===== config.mk =====
export PLATFORM = asap7
export DESIGN_NAME = serial_alu_ctrl
export DESIGN_NICKNAME = d
export VERILOG_FILES = /design/src/rtl/serial_alu_ctrl.sv
export SDC_FILE = /design/constraint.sdc
export NUM_CORES = 1
export LEC_CHECK = 0
export ABC_AREA = 1
export BUFFER_PORTS_ARGS = -buffer_cell BUFx2_ASAP7_75t_R
export CELL_PAD_IN_SITES_DETAIL_PLACEMENT = 0
export CELL_PAD_IN_SITES_GLOBAL_PLACEMENT = 2
export CORE_AREA = 1 1 11.3 11.5
export CORNER = BC
export CTS_CLUSTER_DIAMETER = 50
export DETAILED_ROUTE_END_ITERATION = 7
export DIE_AREA = 0 0 12.3 12.5
export GPL_TIMING_DRIVEN = 1
export PLACE_DENSITY_LB_ADDON = 0.1
export SLEW_MARGIN = 20
export SYNTH_ARGS = -nofsm -noshare
export SYNTH_HDL_FRONTEND = slang
export SYNTH_SLANG_ARGS = --single-unit

===== constraint.sdc =====
# times in ps, capacitances in fF
create_clock -name clk_i -period 260 [get_ports clk_i]
set_clock_uncertainty 15 [all_clocks]
set_input_delay 13 -clock clk_i [delete_from_list [all_inputs] [get_ports clk_i]]
set_output_delay 13 -clock clk_i [all_outputs]
set_load 1 [all_outputs]

===== src/rtl/serial_alu_ctrl.sv =====
// Bit-serial ALU controller: streams operands LSB-first through an external
// 1-bit slice and assembles the result, final carry/borrow and status flags.
module serial_alu_ctrl #(
  parameter int unsigned WIDTH = 8
) (
  input  logic             clk_i,
  input  logic             rst_n_i,
  input  logic             start_i,
  input  logic [2:0]       op_i,
  input  logic [WIDTH-1:0] a_i,
  input  logic [WIDTH-1:0] b_i,
  output logic             a_bit_o,
  output logic             b_bit_o,
  output logic             carry_o,
  output logic [2:0]       f_o,
  input  logic             result_bit_i,
  input  logic             carry_i,
  output logic             busy_o,
  output logic             done_o,
  output logic [WIDTH-1:0] result_o,
  output logic             carry_flag_o,
  output logic             zero_flag_o,
  output logic             error_o
);

  localparam int unsigned CNT_W = $clog2(WIDTH) + 1;

  localparam logic [1:0] S_IDLE = 2'd0;
  localparam logic [1:0] S_RUN  = 2'd1;
  localparam logic [1:0] S_DONE = 2'd2;

  localparam logic [2:0] OP_ADD = 3'b011;
  localparam logic [2:0] OP_SUB = 3'b100;

  logic [1:0]       state_q, state_d;
  logic [CNT_W-1:0] cnt_q, cnt_d;
  logic [WIDTH-1:0] a_sh_q, a_sh_d, b_sh_q, b_sh_d, res_sh_q, res_sh_d;
  logic             cy_q, cy_d;
  logic [2:0]       op_d;
  logic [WIDTH-1:0] result_d;
  logic             cflag_d, zflag_d, error_d;
  logic             busy_d, done_d, a_bit_d, b_bit_d, carry_d;

  // Next-state and next-output decode; every output is registered from here.
  always_comb begin
    state_d  = state_q;
    cnt_d    = cnt_q;
    a_sh_d   = a_sh_q;
    b_sh_d   = b_sh_q;
    res_sh_d = res_sh_q;
    cy_d     = cy_q;
    op_d     = f_o;
    result_d = result_o;
    cflag_d  = carry_flag_o;
    zflag_d  = zero_flag_o;
    error_d  = error_o;

    case (state_q)
      S_IDLE: begin
        if (start_i) begin
          if (op_i <= OP_SUB) begin
            a_sh_d   = a_i;
            b_sh_d   = b_i;
            op_d     = op_i;
            cnt_d    = '0;
            cy_d     = 1'b0;
            res_sh_d = '0;
            error_d  = 1'b0;
            state_d  = S_RUN;
          end else begin
            result_d = '0;
            error_d  = 1'b1;
            cflag_d  = 1'b0;
            zflag_d  = 1'b0;
            state_d  = S_DONE;
          end
        end
      end
      S_RUN: begin
        res_sh_d = {result_bit_i, res_sh_q[WIDTH-1:1]};
        a_sh_d   = a_sh_q >> 1;
        b_sh_d   = b_sh_q >> 1;
        cy_d     = carry_i;
        cnt_d    = cnt_q + CNT_W'(1);
        if (cnt_q == CNT_W'(WIDTH - 1)) begin
          result_d = res_sh_d;
          zflag_d  = (res_sh_d == '0);
          cflag_d  = ((f_o == OP_ADD) || (f_o == OP_SUB)) ? carry_i : 1'b0;
          state_d  = S_DONE;
        end
      end
      S_DONE:  state_d = S_IDLE;
      default: state_d = S_IDLE;
    endcase

    busy_d  = (state_d == S_RUN);
    done_d  = (state_d == S_DONE);
    a_bit_d = busy_d & a_sh_d[0];
    b_bit_d = busy_d & b_sh_d[0];
    carry_d = busy_d & cy_d;
  end

  always_ff @(posedge clk_i or negedge rst_n_i) begin
    if (!rst_n_i) begin
      state_q      <= S_IDLE;
      cnt_q        <= '0;
      a_sh_q       <= '0;
      b_sh_q       <= '0;
      res_sh_q     <= '0;
      cy_q         <= 1'b0;
      f_o          <= 3'b000;
      result_o     <= '0;
      carry_flag_o <= 1'b0;
      zero_flag_o  <= 1'b0;
      error_o      <= 1'b0;
      busy_o       <= 1'b0;
      done_o       <= 1'b0;
      a_bit_o      <= 1'b0;
      b_bit_o      <= 1'b0;
      carry_o      <= 1'b0;
    end else begin
      state_q      <= state_d;
      cnt_q        <= cnt_d;
      a_sh_q       <= a_sh_d;
      b_sh_q       <= b_sh_d;
      res_sh_q     <= res_sh_d;
      cy_q         <= cy_d;
      f_o          <= op_d;
      result_o     <= result_d;
      carry_flag_o <= cflag_d;
      zero_flag_o  <= zflag_d;
      error_o      <= error_d;
      busy_o       <= busy_d;
      done_o       <= done_d;
      a_bit_o      <= a_bit_d;
      b_bit_o      <= b_bit_d;
      carry_o      <= carry_d;
    end
  end

endmodule


==> results of run 1 <==
## logic make-up (layout without fill, tap and decap cells)
kind of cell / Yosys count / count (layout)
AOI/OAI and AO/OA: 62 / 62
xor gates and xnor gates: 1 / 1
other: 1 / 46
buffers and inverters: 43 / 173
and+or+nand+nor: 77 / 77
DFF: 46 / 46
## cells in the mapped netlist (2+ instances only)
cell	number
DFFASRHQNx1_ASAP7_75t_R	46
AND2x2_ASAP7_75t_R	2
NAND2x1_ASAP7_75t_R	13
BUFx4f_ASAP7_75t_R	2
NOR2x1_ASAP7_75t_R	35
BUFx2_ASAP7_75t_R	2
NOR2x2_ASAP7_75t_R	11
OAI21x1_ASAP7_75t_R	18
NAND2x2_ASAP7_75t_R	4
BUFx6f_ASAP7_75t_R	2
AOI21x1_ASAP7_75t_R	28
OA22x2_ASAP7_75t_R	2
AND3x1_ASAP7_75t_R	4
OAI22x1_ASAP7_75t_R	10
INVx1_ASAP7_75t_R	29
NAND3x1_ASAP7_75t_R	5
AO21x1_ASAP7_75t_R	3
BUFx3_ASAP7_75t_R	4
## how the worst min path moves through the flow
stage	start	to	cells past startpoint
5_1_grt	result_bit_i	result_o[7]	6
6_report	result_bit_i	result_o[7]	6
4_1_cts	op_i[0]	f_o[0]	5
3_5_place_dp	b_i[7]	b_sh_q[7]	3
3_3_place_gp	b_i[7]	b_sh_q[7]	3
2_1_floorplan	rst_n_i	a_bit_o	0
## worst max-delay path, stage by stage (launching register included)
cell                     delay, ps
DFFASRHQNx1_ASAP7_75t_R         71
NAND2x2_ASAP7_75t_R             27
NOR2x2_ASAP7_75t_R              20
NAND2x2_ASAP7_75t_R             24
INVx5_ASAP7_75t_R               20
AOI21x1_ASAP7_75t_R             12
BUFx2_ASAP7_75t_R               16
OAI21x1_ASAP7_75t_R              8
BUFx2_ASAP7_75t_R               16
## power by group
| part | switching [W] | internal (W) |
|---|---|---|
| logic | 0.000395 | 0.000318 |
| clock network | 0.0000902 | 0.0000482 |
| registers | 0.000114 | 0.000411 |
## flip-flops by register name (all words and copies together) (netlist names), 3 cells and up
register,flops
a_sh_q,8
b_sh_q,8
result_o,8
res_sh_q,7
cnt_q,4
f_o,3
## per-stage QoR
stage	hold WS (ps)	std cells	util [%]	total power (W)
after floorplan	-18.9	275	-	0.00106
after global placement	12.6	387	40.5	0.00116
after detailed placement	12.7	387	40.5	0.00116
after CTS	0.426	480	47.0	0.00139
after global routing	2.13	481	47.1	0.00144
final	3.37	481	47.1	0.00138
## layout make-up
cell class	instances	area (µm²)
Tap cell	76	2.22
Timing Repair Buffer	133	9.77
Clock inverter	2	0.146
Fill cell	572	55.7
Multi-Input combinational cell	140	15.9
Tie cell	46	2.01
Clock buffer	6	0.539
Inverter	32	1.53
Sequential cell	46	17.4
## layer usage
| layer | track usage [%] | vias up | part of all wire (%) |
|---|---|---|---|
| M2 | 11.5 | 1369 | 39 |
| M4 | 1.91 | 31 | 5.8 |
| M3 | 12.2 | 86 | 50 |
| M5 | 2.06 | 0 | 5.2 |
| M6 | 0 | 0 | 0 |
| M1 | - | 1033 | - |
| M7 | 0 | - | 0 |
==> impl_metrics.prom, run 1 <==
# TYPE chip_impl_metric gauge
chip_impl_metric{name="grt_overflow",unit=""} 0
chip_impl_metric{name="path_max_fanout",unit=""} 13
chip_impl_info{name="holdCritPathClass",value="primary input to flop"} 1
chip_impl_info{name="final_common_cell",value="BUFx2_ASAP7_75t_R"} 1
chip_impl_metric{name="leakage_component_of_the_power",unit="nW"} 22.6
chip_impl_info{name="startpoint",value="done_o"} 1
chip_impl_info{name="setup.worst_path.start_class",value="flop"} 1
chip_impl_metric{name="first_pass_grt_wire_length",unit="µm"} 1120
chip_impl_metric{name="postLayoutCellArea",unit="µm²"} 49.6
chip_impl_metric{name="syn_area",unit="µm²"} 36.2
chip_impl_info{name="post-synth-top-area-cell",value="DFFASRHQNx1_ASAP7_75t_R"} 1
chip_impl_metric{name="maxcap_violations",unit=""} 0
chip_impl_metric{name="wl",unit="µm"} 660
chip_impl_metric{name="dp.final_hpwl",unit="µm"} 445
chip_impl_metric{name="synth-simple-area-share",unit="%"} 22.8
chip_impl_metric{name="post_synth.cell_area_avg",unit="µm²"} 0.157
chip_impl_metric{name="vias",unit=""} 2519
chip_impl_info{name="crit_end",value="b_sh_q[4]"} 1
chip_impl_metric{name="drc",unit=""} 0
chip_impl_metric{name="grt_start_max_net_pins",unit=""} 39
chip_impl_info{name="synth_comb_area_leader",value="simple AND/OR/NAND/NOR gates"} 1
chip_impl_metric{name="cts.repair.resized",unit=""} 0
chip_impl_metric{name="synth_compound_gate_area_share",unit="%"} 20.7
chip_impl_metric{name="post_drt_via_cell_ratio",unit=""} 5.24
chip_impl_metric{name="synth.yosys.warnings",unit=""} 1
chip_impl_metric{name="postLayoutSetupSlackWorst",unit="ps"} 26.1
chip_impl_metric{name="power_density",unit="nW/µm²"} 27800
chip_impl_metric{name="area_share_of_the_largest_cell_type_after_synthesis",unit="%"} 48.2
chip_impl_metric{name="diodes",unit=""} 0
chip_impl_info{name="layout.cells.most_common_list",value="133 x BUFx2_ASAP7_75t_R, 46 x DFFASRHQNx1_ASAP7_75t_R, 46 x TIEHIx1_ASAP7_75t_R"} 1
chip_impl_metric{name="m4RoutedLength",unit="µm"} 38
chip_impl_metric{name="cts_num_sinks",unit=""} 46
chip_impl_metric{name="fin_nets",unit=""} 428
chip_impl_metric{name="post_route_cells_drive_above_1_share",unit="%"} 41.0
chip_impl_metric{name="tightest_slew",unit="ps"} 125
chip_impl_metric{name="yosys_register_bits",unit=""} 46
chip_impl_info{name="cts_root_buf",value="BUFx2_ASAP7_75t_R"} 1
chip_impl_metric{name="clock_tree.buffer_depth",unit=""} 2
chip_impl_metric{name="first_pass_iters",unit=""} 3
chip_impl_metric{name="detail_route.iter0.violations",unit=""} 29
chip_impl_metric{name="maxSlewViolCount",unit=""} 0
chip_impl_metric{name="initial_core_util",unit="%"} 34.4
chip_impl_info{name="reg2reg_from",value="done_o"} 1
chip_impl_metric{name="route.m3.wl",unit="µm"} 327
chip_impl_info{name="yosys_most_used_dff",value="DFFASRHQNx1_ASAP7_75t_R"} 1
chip_impl_metric{name="fp.dieH",unit="µm"} 12.5
chip_impl_metric{name="timing.final.crit_share",unit="%"} 89.9
chip_impl_metric{name="ant_nets",unit=""} 0
chip_impl_info{name="critPathCaptureType",value="flop"} 1
chip_impl_metric{name="placed_instance_area",unit="µm²"} 42.6
chip_impl_metric{name="cts_htree_levels",unit=""} 2
chip_impl_metric{name="core.rowCount",unit=""} 38
chip_impl_metric{name="timing.slew.headroom",unit="%"} 60.8
chip_impl_metric{name="post_synthesis_sequential_area_ratio",unit="%"} 48.2
chip_impl_metric{name="post-cts-setup-buffers",unit=""} 0
chip_impl_metric{name="top_level_ports",unit=""} 43
chip_impl_metric{name="insertion_delay",unit="ps"} 42
chip_impl_metric{name="dieWidth",unit="µm"} 12.3
chip_impl_metric{name="fmax",unit="MHz"} 4280
chip_impl_metric{name="tritoncts.num_buffers",unit=""} 5
chip_impl_metric{name="dp_worst_setup_slack",unit="ps"} 42.4
chip_impl_metric{name="r2r_slack",unit="ps"} 26
chip_impl_metric{name="gp_congestion",unit=""} 0.509
chip_impl_metric{name="setup_total_negative_slack",unit="ps"} 0
chip_impl_metric{name="first_global_vias",unit=""} 2551
chip_impl_info{name="rr_endpoint",value="b_sh_q[4]"} 1
chip_impl_metric{name="globalRouteTotalUtil",unit="%"} 5.68
chip_impl_metric{name="numPortBuffers",unit=""} 42
chip_impl_metric{name="fp.dieArea",unit="µm²"} 154
chip_impl_metric{name="postSynth.asyncResetShare",unit="%"} 100
chip_impl_metric{name="ir_drop_worst_vdd",unit="mV"} 6.12
chip_impl_info{name="timing.setup.critical_path_class",value="flop to flop"} 1
chip_impl_metric{name="yosys.cell_types.count",unit=""} 28
chip_impl_metric{name="routed_m2_length",unit="µm"} 260
chip_impl_info{name="synth.top_cells.by_area",value="DFFASRHQNx1_ASAP7_75t_R 48%, AOI21x1_ASAP7_75t_R 9.0%, NOR2x1_ASAP7_75t_R 8.5%"} 1
chip_impl_metric{name="cts.reportedPaths.clkPinSlew",unit="ps"} 31
chip_impl_metric{name="post_synthesis_xor_xnor_area_fraction",unit="%"} 0.443
chip_impl_metric{name="post_synth_fa_ha_maj_area_fraction",unit="%"} 0
chip_impl_metric{name="placeableCoreArea",unit="µm²"} 105
chip_impl_info{name="status",value="finished clean"} 1
chip_impl_metric{name="cts.hold.buffers_added",unit=""} 85
chip_impl_metric{name="post_synthesis_to_final_layout_area_growth",unit="%"} 36.9
chip_impl_metric{name="worst_path_arrival_time",unit="ps"} 260
chip_impl_info{name="unrepaired_setup_endpoints_after_global_routing",value="no"} 1
chip_impl_metric{name="min_period",unit="ps"} 234
chip_impl_metric{name="synth_cells",unit=""} 230
chip_impl_metric{name="post_drt_wl_per_cell",unit="µm"} 1.37
chip_impl_metric{name="timing.critical_path.required",unit="ps"} 286
chip_impl_metric{name="timing.final.setup_violations",unit=""} 0
chip_impl_metric{name="finalHoldViolations",unit=""} 0
chip_impl_metric{name="rr_worst_depth",unit=""} 8
chip_impl_info{name="clock_tree_from_tritoncts",value="done"} 1
(Power assumes the default switching activity.)
==> inputs of run 2 (changes only) <==
Settings changed: ABC_AREA 1 to default, CORE_AREA 1 1 11.3 11.5 to 1 1 10.8 11, DIE_AREA 0 0 12.3 12.5 to 0 0 11.8 12.
==> run 2 against run 1 <==
  * Global-route usage grew 0.44 points
  * Wire length shrank 0.76%
  * Cell area shrank 11%
  * Synthesized area shrank 11%
  * Combinational power shrank 18%
  * Sequential cell count is the same
  * Largest cell class unchanged
==> impl_metrics.prom, run 2 <==
# TYPE chip_impl_metric gauge
chip_impl_info{name="status",value="finished clean"} 1
chip_impl_metric{name="grt_overflow",unit=""} 0
chip_impl_metric{name="dieWidth",unit="µm"} 11.8
chip_impl_metric{name="synth.yosys.warnings",unit=""} 1
chip_impl_metric{name="timing.slew.headroom",unit="%"} 70.6
chip_impl_metric{name="postSynth.asyncResetShare",unit="%"} 100
chip_impl_metric{name="post_route_cells_drive_above_1_share",unit="%"} 39.2
chip_impl_info{name="critPathCaptureType",value="flop"} 1
chip_impl_metric{name="fin_nets",unit=""} 395
chip_impl_metric{name="yosys.cell_types.count",unit=""} 28
chip_impl_info{name="timing.setup.critical_path_class",value="flop to flop"} 1
chip_impl_metric{name="numPortBuffers",unit=""} 42
chip_impl_metric{name="ant_nets",unit=""} 0
chip_impl_metric{name="clkPwrFrac",unit="%"} 10.3
chip_impl_info{name="startpoint",value="busy_o"} 1
chip_impl_metric{name="total_power",unit="W"} 0.00122
chip_impl_metric{name="power_density",unit="nW/µm²"} 27600
chip_impl_metric{name="finalHoldViolations",unit=""} 0
chip_impl_metric{name="min_period",unit="ps"} 235
chip_impl_metric{name="dp.final_hpwl",unit="µm"} 447
chip_impl_metric{name="grt_start_max_net_pins",unit=""} 26
chip_impl_metric{name="fp.dieArea",unit="µm²"} 142
chip_impl_info{name="clock_tree_from_tritoncts",value="done"} 1
chip_impl_metric{name="rr_worst_depth",unit=""} 6
chip_impl_metric{name="synth_compound_gate_area_share",unit="%"} 22.3
chip_impl_metric{name="cts.repair.resized",unit=""} 0
chip_impl_info{name="synth_commonest_cells",value="46 x DFFASRHQNx1_ASAP7_75t_R, 46 x INVx1_ASAP7_75t_R, 21 x AO21x1_ASAP7_75t_R, 18 x NOR2x1_ASAP7_75t_R, 12 x AO221x1_ASAP7_75t_R"} 1
chip_impl_metric{name="synth-simple-area-share",unit="%"} 13.0
chip_impl_metric{name="area_share_of_the_largest_cell_type_after_synthesis",unit="%"} 54.0
chip_impl_metric{name="first_global_vias",unit=""} 2464
chip_impl_metric{name="vias",unit=""} 2480
chip_impl_metric{name="timing.critical_path.required",unit="ps"} 283
chip_impl_metric{name="leakage_component_of_the_power",unit="nW"} 18.7
chip_impl_info{name="synth.top_cells.by_area",value="DFFASRHQNx1_ASAP7_75t_R 54%, INVx1_ASAP7_75t_R 6.2%, AO21x1_ASAP7_75t_R 5.7%"} 1
chip_impl_info{name="holdCritPathClass",value="primary input to flop"} 1
chip_impl_info{name="post-synth-top-area-cell",value="DFFASRHQNx1_ASAP7_75t_R"} 1
chip_impl_metric{name="cts.reportedPaths.clkPinSlew",unit="ps"} 31
chip_impl_info{name="largest_registers",value="a_sh_q: 8 flops, b_sh_q: 8 flops, result_o: 8 flops"} 1
chip_impl_metric{name="fp.dieH",unit="µm"} 12
chip_impl_metric{name="detail_route.iter0.violations",unit=""} 55
chip_impl_metric{name="cts_num_sinks",unit=""} 46
chip_impl_metric{name="r2r_slack",unit="ps"} 25
chip_impl_metric{name="routed_m2_length",unit="µm"} 276
chip_impl_metric{name="yosys_register_bits",unit=""} 46
chip_impl_metric{name="initial_core_util",unit="%"} 34.0
chip_impl_metric{name="syn_area",unit="µm²"} 32.3
chip_impl_metric{name="fillers",unit=""} 587
chip_impl_metric{name="route.m3.wl",unit="µm"} 312
chip_impl_metric{name="register_area",unit="µm²"} 17.4
chip_impl_metric{name="multi_input_area",unit="µm²"} 11.4
chip_impl_metric{name="diodes",unit=""} 0
chip_impl_info{name="unrepaired_setup_endpoints_after_global_routing",value="no"} 1
chip_impl_info{name="layout.cells.most_common_list",value="118 x BUFx2_ASAP7_75t_R, 46 x INVx1_ASAP7_75t_R, 46 x DFFASRHQNx1_ASAP7_75t_R, 46 x TIEHIx1_ASAP7_75t_R, 21 x AO21x1_ASAP7_75t_R"} 1
chip_impl_info{name="rr_endpoint",value="a_sh_q[2]"} 1
chip_impl_metric{name="insertion_delay",unit="ps"} 41
chip_impl_metric{name="first_pass_iters",unit=""} 4
chip_impl_metric{name="cellInternalPower",unit="W"} 0.000759
chip_impl_info{name="setup.worst_path.start_class",value="flop"} 1
chip_impl_metric{name="post_synthesis_sequential_area_ratio",unit="%"} 54.0
chip_impl_metric{name="combinational_power_share",unit="%"} 48.2
chip_impl_metric{name="maxSlewViolCount",unit=""} 0
chip_impl_info{name="synth_comb_area_leader",value="compound AO/OA/AOI/OAI gates"} 1
chip_impl_metric{name="setup_total_negative_slack",unit="ps"} 0
chip_impl_metric{name="power.sequential.fraction",unit="%"} 41.5
chip_impl_metric{name="synth_cells",unit=""} 214
chip_impl_info{name="yosys_most_used_dff",value="DFFASRHQNx1_ASAP7_75t_R"} 1
chip_impl_metric{name="post_drt_via_cell_ratio",unit=""} 5.61
chip_impl_metric{name="worst_path_arrival_time",unit="ps"} 258
chip_impl_metric{name="post_synth_fa_ha_maj_area_fraction",unit="%"} 0
chip_impl_metric{name="switchingPower",unit="W"} 0.000461
chip_impl_metric{name="fmax",unit="MHz"} 4260
chip_impl_metric{name="cts_htree_levels",unit=""} 2
chip_impl_info{name="reg2reg_from",value="busy_o"} 1
chip_impl_metric{name="gp_congestion",unit=""} 0.534
chip_impl_metric{name="cts.hold.buffers_added",unit=""} 67
chip_impl_metric{name="clock_tree.buffer_depth",unit=""} 2
chip_impl_metric{name="m4RoutedLength",unit="µm"} 40
chip_impl_metric{name="switching_part_of_the_total_power",unit="%"} 37.8
chip_impl_metric{name="timing.final.crit_share",unit="%"} 90.4
chip_impl_info{name="crit_end",value="a_sh_q[2]"} 1
chip_impl_metric{name="wl",unit="µm"} 655
chip_impl_info{name="cts_root_buf",value="BUFx2_ASAP7_75t_R"} 1
chip_impl_metric{name="top_level_ports",unit=""} 43
chip_impl_metric{name="drc",unit=""} 0
chip_impl_metric{name="post_synthesis_xor_xnor_area_fraction",unit="%"} 0
chip_impl_metric{name="post_synth.cell_area_avg",unit="µm²"} 0.151
chip_impl_metric{name="post_drt_wl_per_cell",unit="µm"} 1.48
chip_impl_metric{name="path_max_fanout",unit=""} 9
chip_impl_metric{name="timing.final.setup_violations",unit=""} 0
chip_impl_metric{name="post_synthesis_to_final_layout_area_growth",unit="%"} 36.8
chip_impl_metric{name="globalRouteTotalUtil",unit="%"} 6.12
chip_impl_metric{name="placeableCoreArea",unit="µm²"} 95.0
chip_impl_metric{name="post-cts-setup-buffers",unit=""} 0
chip_impl_metric{name="tritoncts.num_buffers",unit=""} 5
chip_impl_metric{name="tightest_slew",unit="ps"} 94.2
chip_impl_metric{name="core.rowCount",unit=""} 36
chip_impl_metric{name="first_pass_grt_wire_length",unit="µm"} 1140
chip_impl_metric{name="ir_drop_worst_vdd",unit="mV"} 5.30
chip_impl_info{name="final_common_cell",value="BUFx2_ASAP7_75t_R"} 1
chip_impl_metric{name="maxcap_violations",unit=""} 0
## run 2: changes by cell type in the layout (fill, tap and decap cells not counted), sizes merged, moves of 12 or more
| cell | before | now |
|---|---|---|
| AO221 | 0 | 12 |
| BUF | 139 | 123 |
| NAND2 | 17 | 2 |
| AOI21 | 28 | 0 |
| INV | 34 | 48 |
| AO21 | 3 | 21 |
| NOR2 | 46 | 18 |
| OAI21 | 18 | 6 |
## run 2: worst min path at each step
| stage | start | slack (ps) | to | cells after the start |
|---|---|---|---|---|
| floorplan | rst_n_i | -19 | a_bit_o | 0 |
| global placement | carry_i | 11 | carry_o | 2 |
| detailed placement | carry_i | 11 | carry_o | 2 |
| CTS | result_bit_i | 0.3 | zero_flag_o | 5 |
| global route | b_i[7] | 0.8 | b_sh_q[7] | 5 |
| finish | b_i[7] | 2 | b_sh_q[7] | 5 |
## run 2: critical path: stages (launching register included)
cell	delay (ps)
DFFASRHQNx1_ASAP7_75t_R	68
OA211x2_ASAP7_75t_R	42
AOI211x1_ASAP7_75t_R	31
BUFx3_ASAP7_75t_R	30
NOR2x1_ASAP7_75t_R	10
AO221x1_ASAP7_75t_R	22
BUFx2_ASAP7_75t_R	14
## run 2: final cells by class
cell class	count	area share (%)
flip-flops and latches	46	39.4
multi-input cells	107	25.8
repair buffers	117	19.4
inverters	48	4.82
well taps	72	4.75
tie cells	46	4.55
clock buffers	6	1.22
## run 2: layer usage
| layer | share of wire, % | GRT usage [%] | vias up |
|---|---|---|---|
| M1 | - | - | 977 |
| M2 | 42 | 14.2 | 1394 |
| M3 | 48 | 11.7 | 81 |
| M4 | 6.1 | 2.09 | 28 |
| M5 | 4.0 | 2.11 | 0 |
| M6 | 0 | 0 | 0 |
| M7 | 0 | 0 | - |
## run 2: logic make-up (layout without fill, tap and decap cells)
family	Yosys count	count (layout)
AO/OA/AOI/OAI	61	61
buffers and inverters	60	171
flip-flops	46	46
other	1	46
AND/OR/NAND/NOR	46	46
## run 2: power groups by stage
stage	Combinational (W)	Clock, W	Sequential [W]
3_5_place_dp	0.000512	0	0.000515
6_report	0.000588	0.000126	0.000506
5_1_grt	0.000627	0.000137	0.000516
4_1_cts	0.000593	0.000128	0.000507
2_1_floorplan	0.000448	0	0.000495
3_3_place_gp	0.000512	0	0.000515
## run 2: through the flow
step	std cells	setup WS, ps	util, %	instance area (µm²)	hold slack [ps]
after detailed placement	365	35.7	40.5	38.5	10.6
after floorplan	259	74.0	-	34.3	-18.9
final	442	25.0	46.5	44.2	2.23
after global routing	442	18.6	46.5	44.2	0.766
after global placement	365	42.0	40.5	38.5	10.7
after CTS	438	24.9	46.2	43.9	0.250
==> inputs of run 3 (changes only) <==
Settings changed: CTS_BUF_LIST from default to BUFx8_ASAP7_75t_R.
==> run 3 against run 2 <==
  * First-iteration DRC count is 36% higher
  * Hold slack worse by 2.0 ps
  * Sequential share of layout area is 0.59 points higher
  * Worst setup slack better by 3.8 ps
  * Sequential power hardly changed
  * Cell count is 3.6% lower
  * Fmax is 1.7% higher
  * Sequential cell count stayed put
  * Cell area is 1.5% lower
  * Non-clock buffer count is 16 lower
  * Wire length is 3.7% lower
  * Clock power is 51% higher
  * Largest cell class unchanged
  * Highest routed layer unchanged
==> impl_metrics.prom, run 3 (synthesized netlist as in run 2, its figures left out) <==
# TYPE chip_impl_metric gauge
chip_impl_info{name="layout.cells.most_common_list",value="97 x BUFx2_ASAP7_75t_R, 46 x INVx1_ASAP7_75t_R, 46 x DFFASRHQNx1_ASAP7_75t_R, 46 x TIEHIx1_ASAP7_75t_R, 21 x AO21x1_ASAP7_75t_R"} 1
chip_impl_metric{name="fillers",unit=""} 580
chip_impl_metric{name="dp_worst_setup_slack",unit="ps"} 35.7
chip_impl_metric{name="post_drt_via_cell_ratio",unit=""} 5.68
chip_impl_metric{name="fp.dieH",unit="µm"} 12
chip_impl_metric{name="vias",unit=""} 2418
chip_impl_metric{name="postLayoutCellArea",unit="µm²"} 43.6
chip_impl_metric{name="power_density",unit="nW/µm²"} 29000
chip_impl_metric{name="cts.repair.resized",unit=""} 0
chip_impl_metric{name="fmax",unit="MHz"} 4330
chip_impl_metric{name="leakage_component_of_the_power",unit="nW"} 18.5
chip_impl_metric{name="tritoncts.num_buffers",unit=""} 5
chip_impl_metric{name="initial_core_util",unit="%"} 34.0
chip_impl_metric{name="detail_route.iter0.violations",unit=""} 75
chip_impl_metric{name="register_area",unit="µm²"} 17.4
chip_impl_info{name="cts_root_buf",value="BUFx8_ASAP7_75t_R"} 1
chip_impl_metric{name="post_route_cells_drive_above_1_share",unit="%"} 36.4
chip_impl_metric{name="clock_tree.buffer_depth",unit=""} 2
chip_impl_metric{name="postLayoutSetupSlackWorst",unit="ps"} 28.9
chip_impl_info{name="timing.setup.critical_path_class",value="flop to flop"} 1
chip_impl_metric{name="ant_nets",unit=""} 0
chip_impl_metric{name="gp_congestion",unit=""} 0.534
chip_impl_metric{name="multi_input_area",unit="µm²"} 11.4
chip_impl_info{name="worst_hold_startpoint",value="b_i[0]"} 1
chip_impl_info{name="critical_path.cell_chain",value="OA211x2, AOI211x1, BUFx3, NOR2x1, AO221x1, BUFx2"} 1
chip_impl_metric{name="core.rowCount",unit=""} 36
chip_impl_metric{name="post_drt_wl_per_cell",unit="µm"} 1.48
chip_impl_metric{name="first_pass_iters",unit=""} 4
chip_impl_metric{name="dieWidth",unit="µm"} 11.8
chip_impl_metric{name="fin_nets",unit=""} 379
chip_impl_metric{name="finalHoldViolations",unit=""} 0
chip_impl_metric{name="worst_path_arrival_time",unit="ps"} 250
chip_impl_metric{name="placed_instance_area",unit="µm²"} 38.5
chip_impl_metric{name="path_max_fanout",unit=""} 9
chip_impl_metric{name="timing.final.setup_violations",unit=""} 0
chip_impl_info{name="final_common_cell",value="BUFx2_ASAP7_75t_R"} 1
chip_impl_metric{name="cts.reportedPaths.clkPinSlew",unit="ps"} 13
chip_impl_metric{name="first_pass_grt_wire_length",unit="µm"} 1120
chip_impl_metric{name="timing.critical_path.required",unit="ps"} 279
chip_impl_metric{name="routed_m2_length",unit="µm"} 265
chip_impl_metric{name="route.m3.wl",unit="µm"} 298
chip_impl_info{name="unrepaired_setup_endpoints_after_global_routing",value="no"} 1
chip_impl_metric{name="diodes",unit=""} 0
chip_impl_info{name="reg2reg_from",value="busy_o"} 1
chip_impl_metric{name="maxSlewViolCount",unit=""} 0
chip_impl_metric{name="drc",unit=""} 0
chip_impl_metric{name="top_level_ports",unit=""} 43
chip_impl_metric{name="numPortBuffers",unit=""} 42
chip_impl_metric{name="placeableCoreArea",unit="µm²"} 95.0
chip_impl_info{name="critPathCaptureType",value="flop"} 1
chip_impl_metric{name="globalRouteTotalUtil",unit="%"} 5.94
chip_impl_info{name="holdCritPathClass",value="primary input to flop"} 1
chip_impl_metric{name="min_period",unit="ps"} 231
chip_impl_metric{name="first_global_vias",unit=""} 2431
chip_impl_metric{name="cts_num_sinks",unit=""} 46
chip_impl_info{name="status",value="finished clean"} 1
chip_impl_metric{name="tightest_slew",unit="ps"} 151
chip_impl_metric{name="maxcap_violations",unit=""} 0
chip_impl_metric{name="post_synthesis_to_final_layout_area_growth",unit="%"} 34.8
chip_impl_metric{name="ir_drop_worst_vdd",unit="mV"} 5.45
chip_impl_metric{name="setup_total_negative_slack",unit="ps"} 0
chip_impl_metric{name="total_power",unit="W"} 0.00126
chip_impl_info{name="largest_registers",value="a_sh_q: 8 flops, b_sh_q: 8 flops, result_o: 8 flops"} 1
chip_impl_metric{name="m4RoutedLength",unit="µm"} 42
chip_impl_metric{name="fin_worst_hold_slack",unit="ps"} 0.196
chip_impl_metric{name="critPathMaxStageDelay",unit="ps"} 64
chip_impl_metric{name="grt_overflow",unit=""} 0
chip_impl_info{name="setup.worst_path.start_class",value="flop"} 1
chip_impl_metric{name="dp.final_hpwl",unit="µm"} 447
chip_impl_metric{name="insertion_delay",unit="ps"} 36
chip_impl_metric{name="timing.final.crit_share",unit="%"} 88.9
chip_impl_info{name="clock_tree_from_tritoncts",value="done"} 1
chip_impl_metric{name="cts_htree_levels",unit=""} 2
chip_impl_info{name="cell_type_of_the_slowest_stage_on_the_worst_timing_path",value="DFFASRHQNx1_ASAP7_75t_R"} 1
chip_impl_info{name="startpoint",value="busy_o"} 1
chip_impl_metric{name="wl",unit="µm"} 631
chip_impl_metric{name="fp.dieArea",unit="µm²"} 142
chip_impl_metric{name="grt_start_max_net_pins",unit=""} 47
chip_impl_metric{name="timing.slew.headroom",unit="%"} 52.9
-- run 3: metal layers --
metal | vias to the layer above | global-route usage, % | part of all wire (%)
M6 | 0 | 0 | 0
M2 | 1353 | 13.9 | 42
M7 | - | 0 | 0
M3 | 94 | 11.5 | 47
M1 | 945 | - | -
M4 | 26 | 1.74 | 6.7
M5 | 0 | 2.03 | 3.6
-- run 3: worst paths after layout --
| path | endpoint | slack [ps] | cells after the start |
|---|---|---|---|
| min in group asynchronous | f_o[0] | 1 | 2 |
| max in group asynchronous | res_sh_q[7] | 201 | 2 |
| worst min-delay path | b_bit_o | 0.2 | 4 |
| worst max register to register | a_sh_q[2] | 29 | 6 |
| worst max-delay path | a_sh_q[2] | 29 | 6 |
| worst min register to register | res_sh_q[1] | 25 | 1 |
-- run 3: repair_timing --
| action | in CTS | in global routing |
|---|---|---|
| setup buffers | 0 | 0 |
| hold buffers | 55 | 0 |
| endpoints found under the hold margin | 71 | 0 |
-- run 3: area by class of cell --
type | instances | area share, %
clock buffer | 6 | 2.41
inverter | 48 | 4.89
multi-input combinational | 107 | 26.2
sequential | 46 | 40.0
tap | 72 | 4.82
tie | 46 | 4.62
timing repair buffer | 101 | 17.0
-- run 3: power breakdown --
group          switching [W]  leakage, nW  internal, W
sequential         0.0000975         5.03     0.000411
clock              0.0000850        0.913     0.000105
combinational       0.000276         12.6     0.000291
-- run 3: worst max-delay path: cells and delay by family (launching register included) --
family,cells,cell delay [ps]
compound gates,3,95
flops,1,64
simple gates,1,10
buf+inv,2,43
-- run 3: metrics by stage --
| step | util (%) | instances |
|---|---|---|
| floorplan | - | 259 |
| global placement | 40.5 | 365 |
| detailed placement | 40.5 | 365 |
| CTS | 45.8 | 426 |
| global route | 45.8 | 426 |
| finish | 45.8 | 426 |
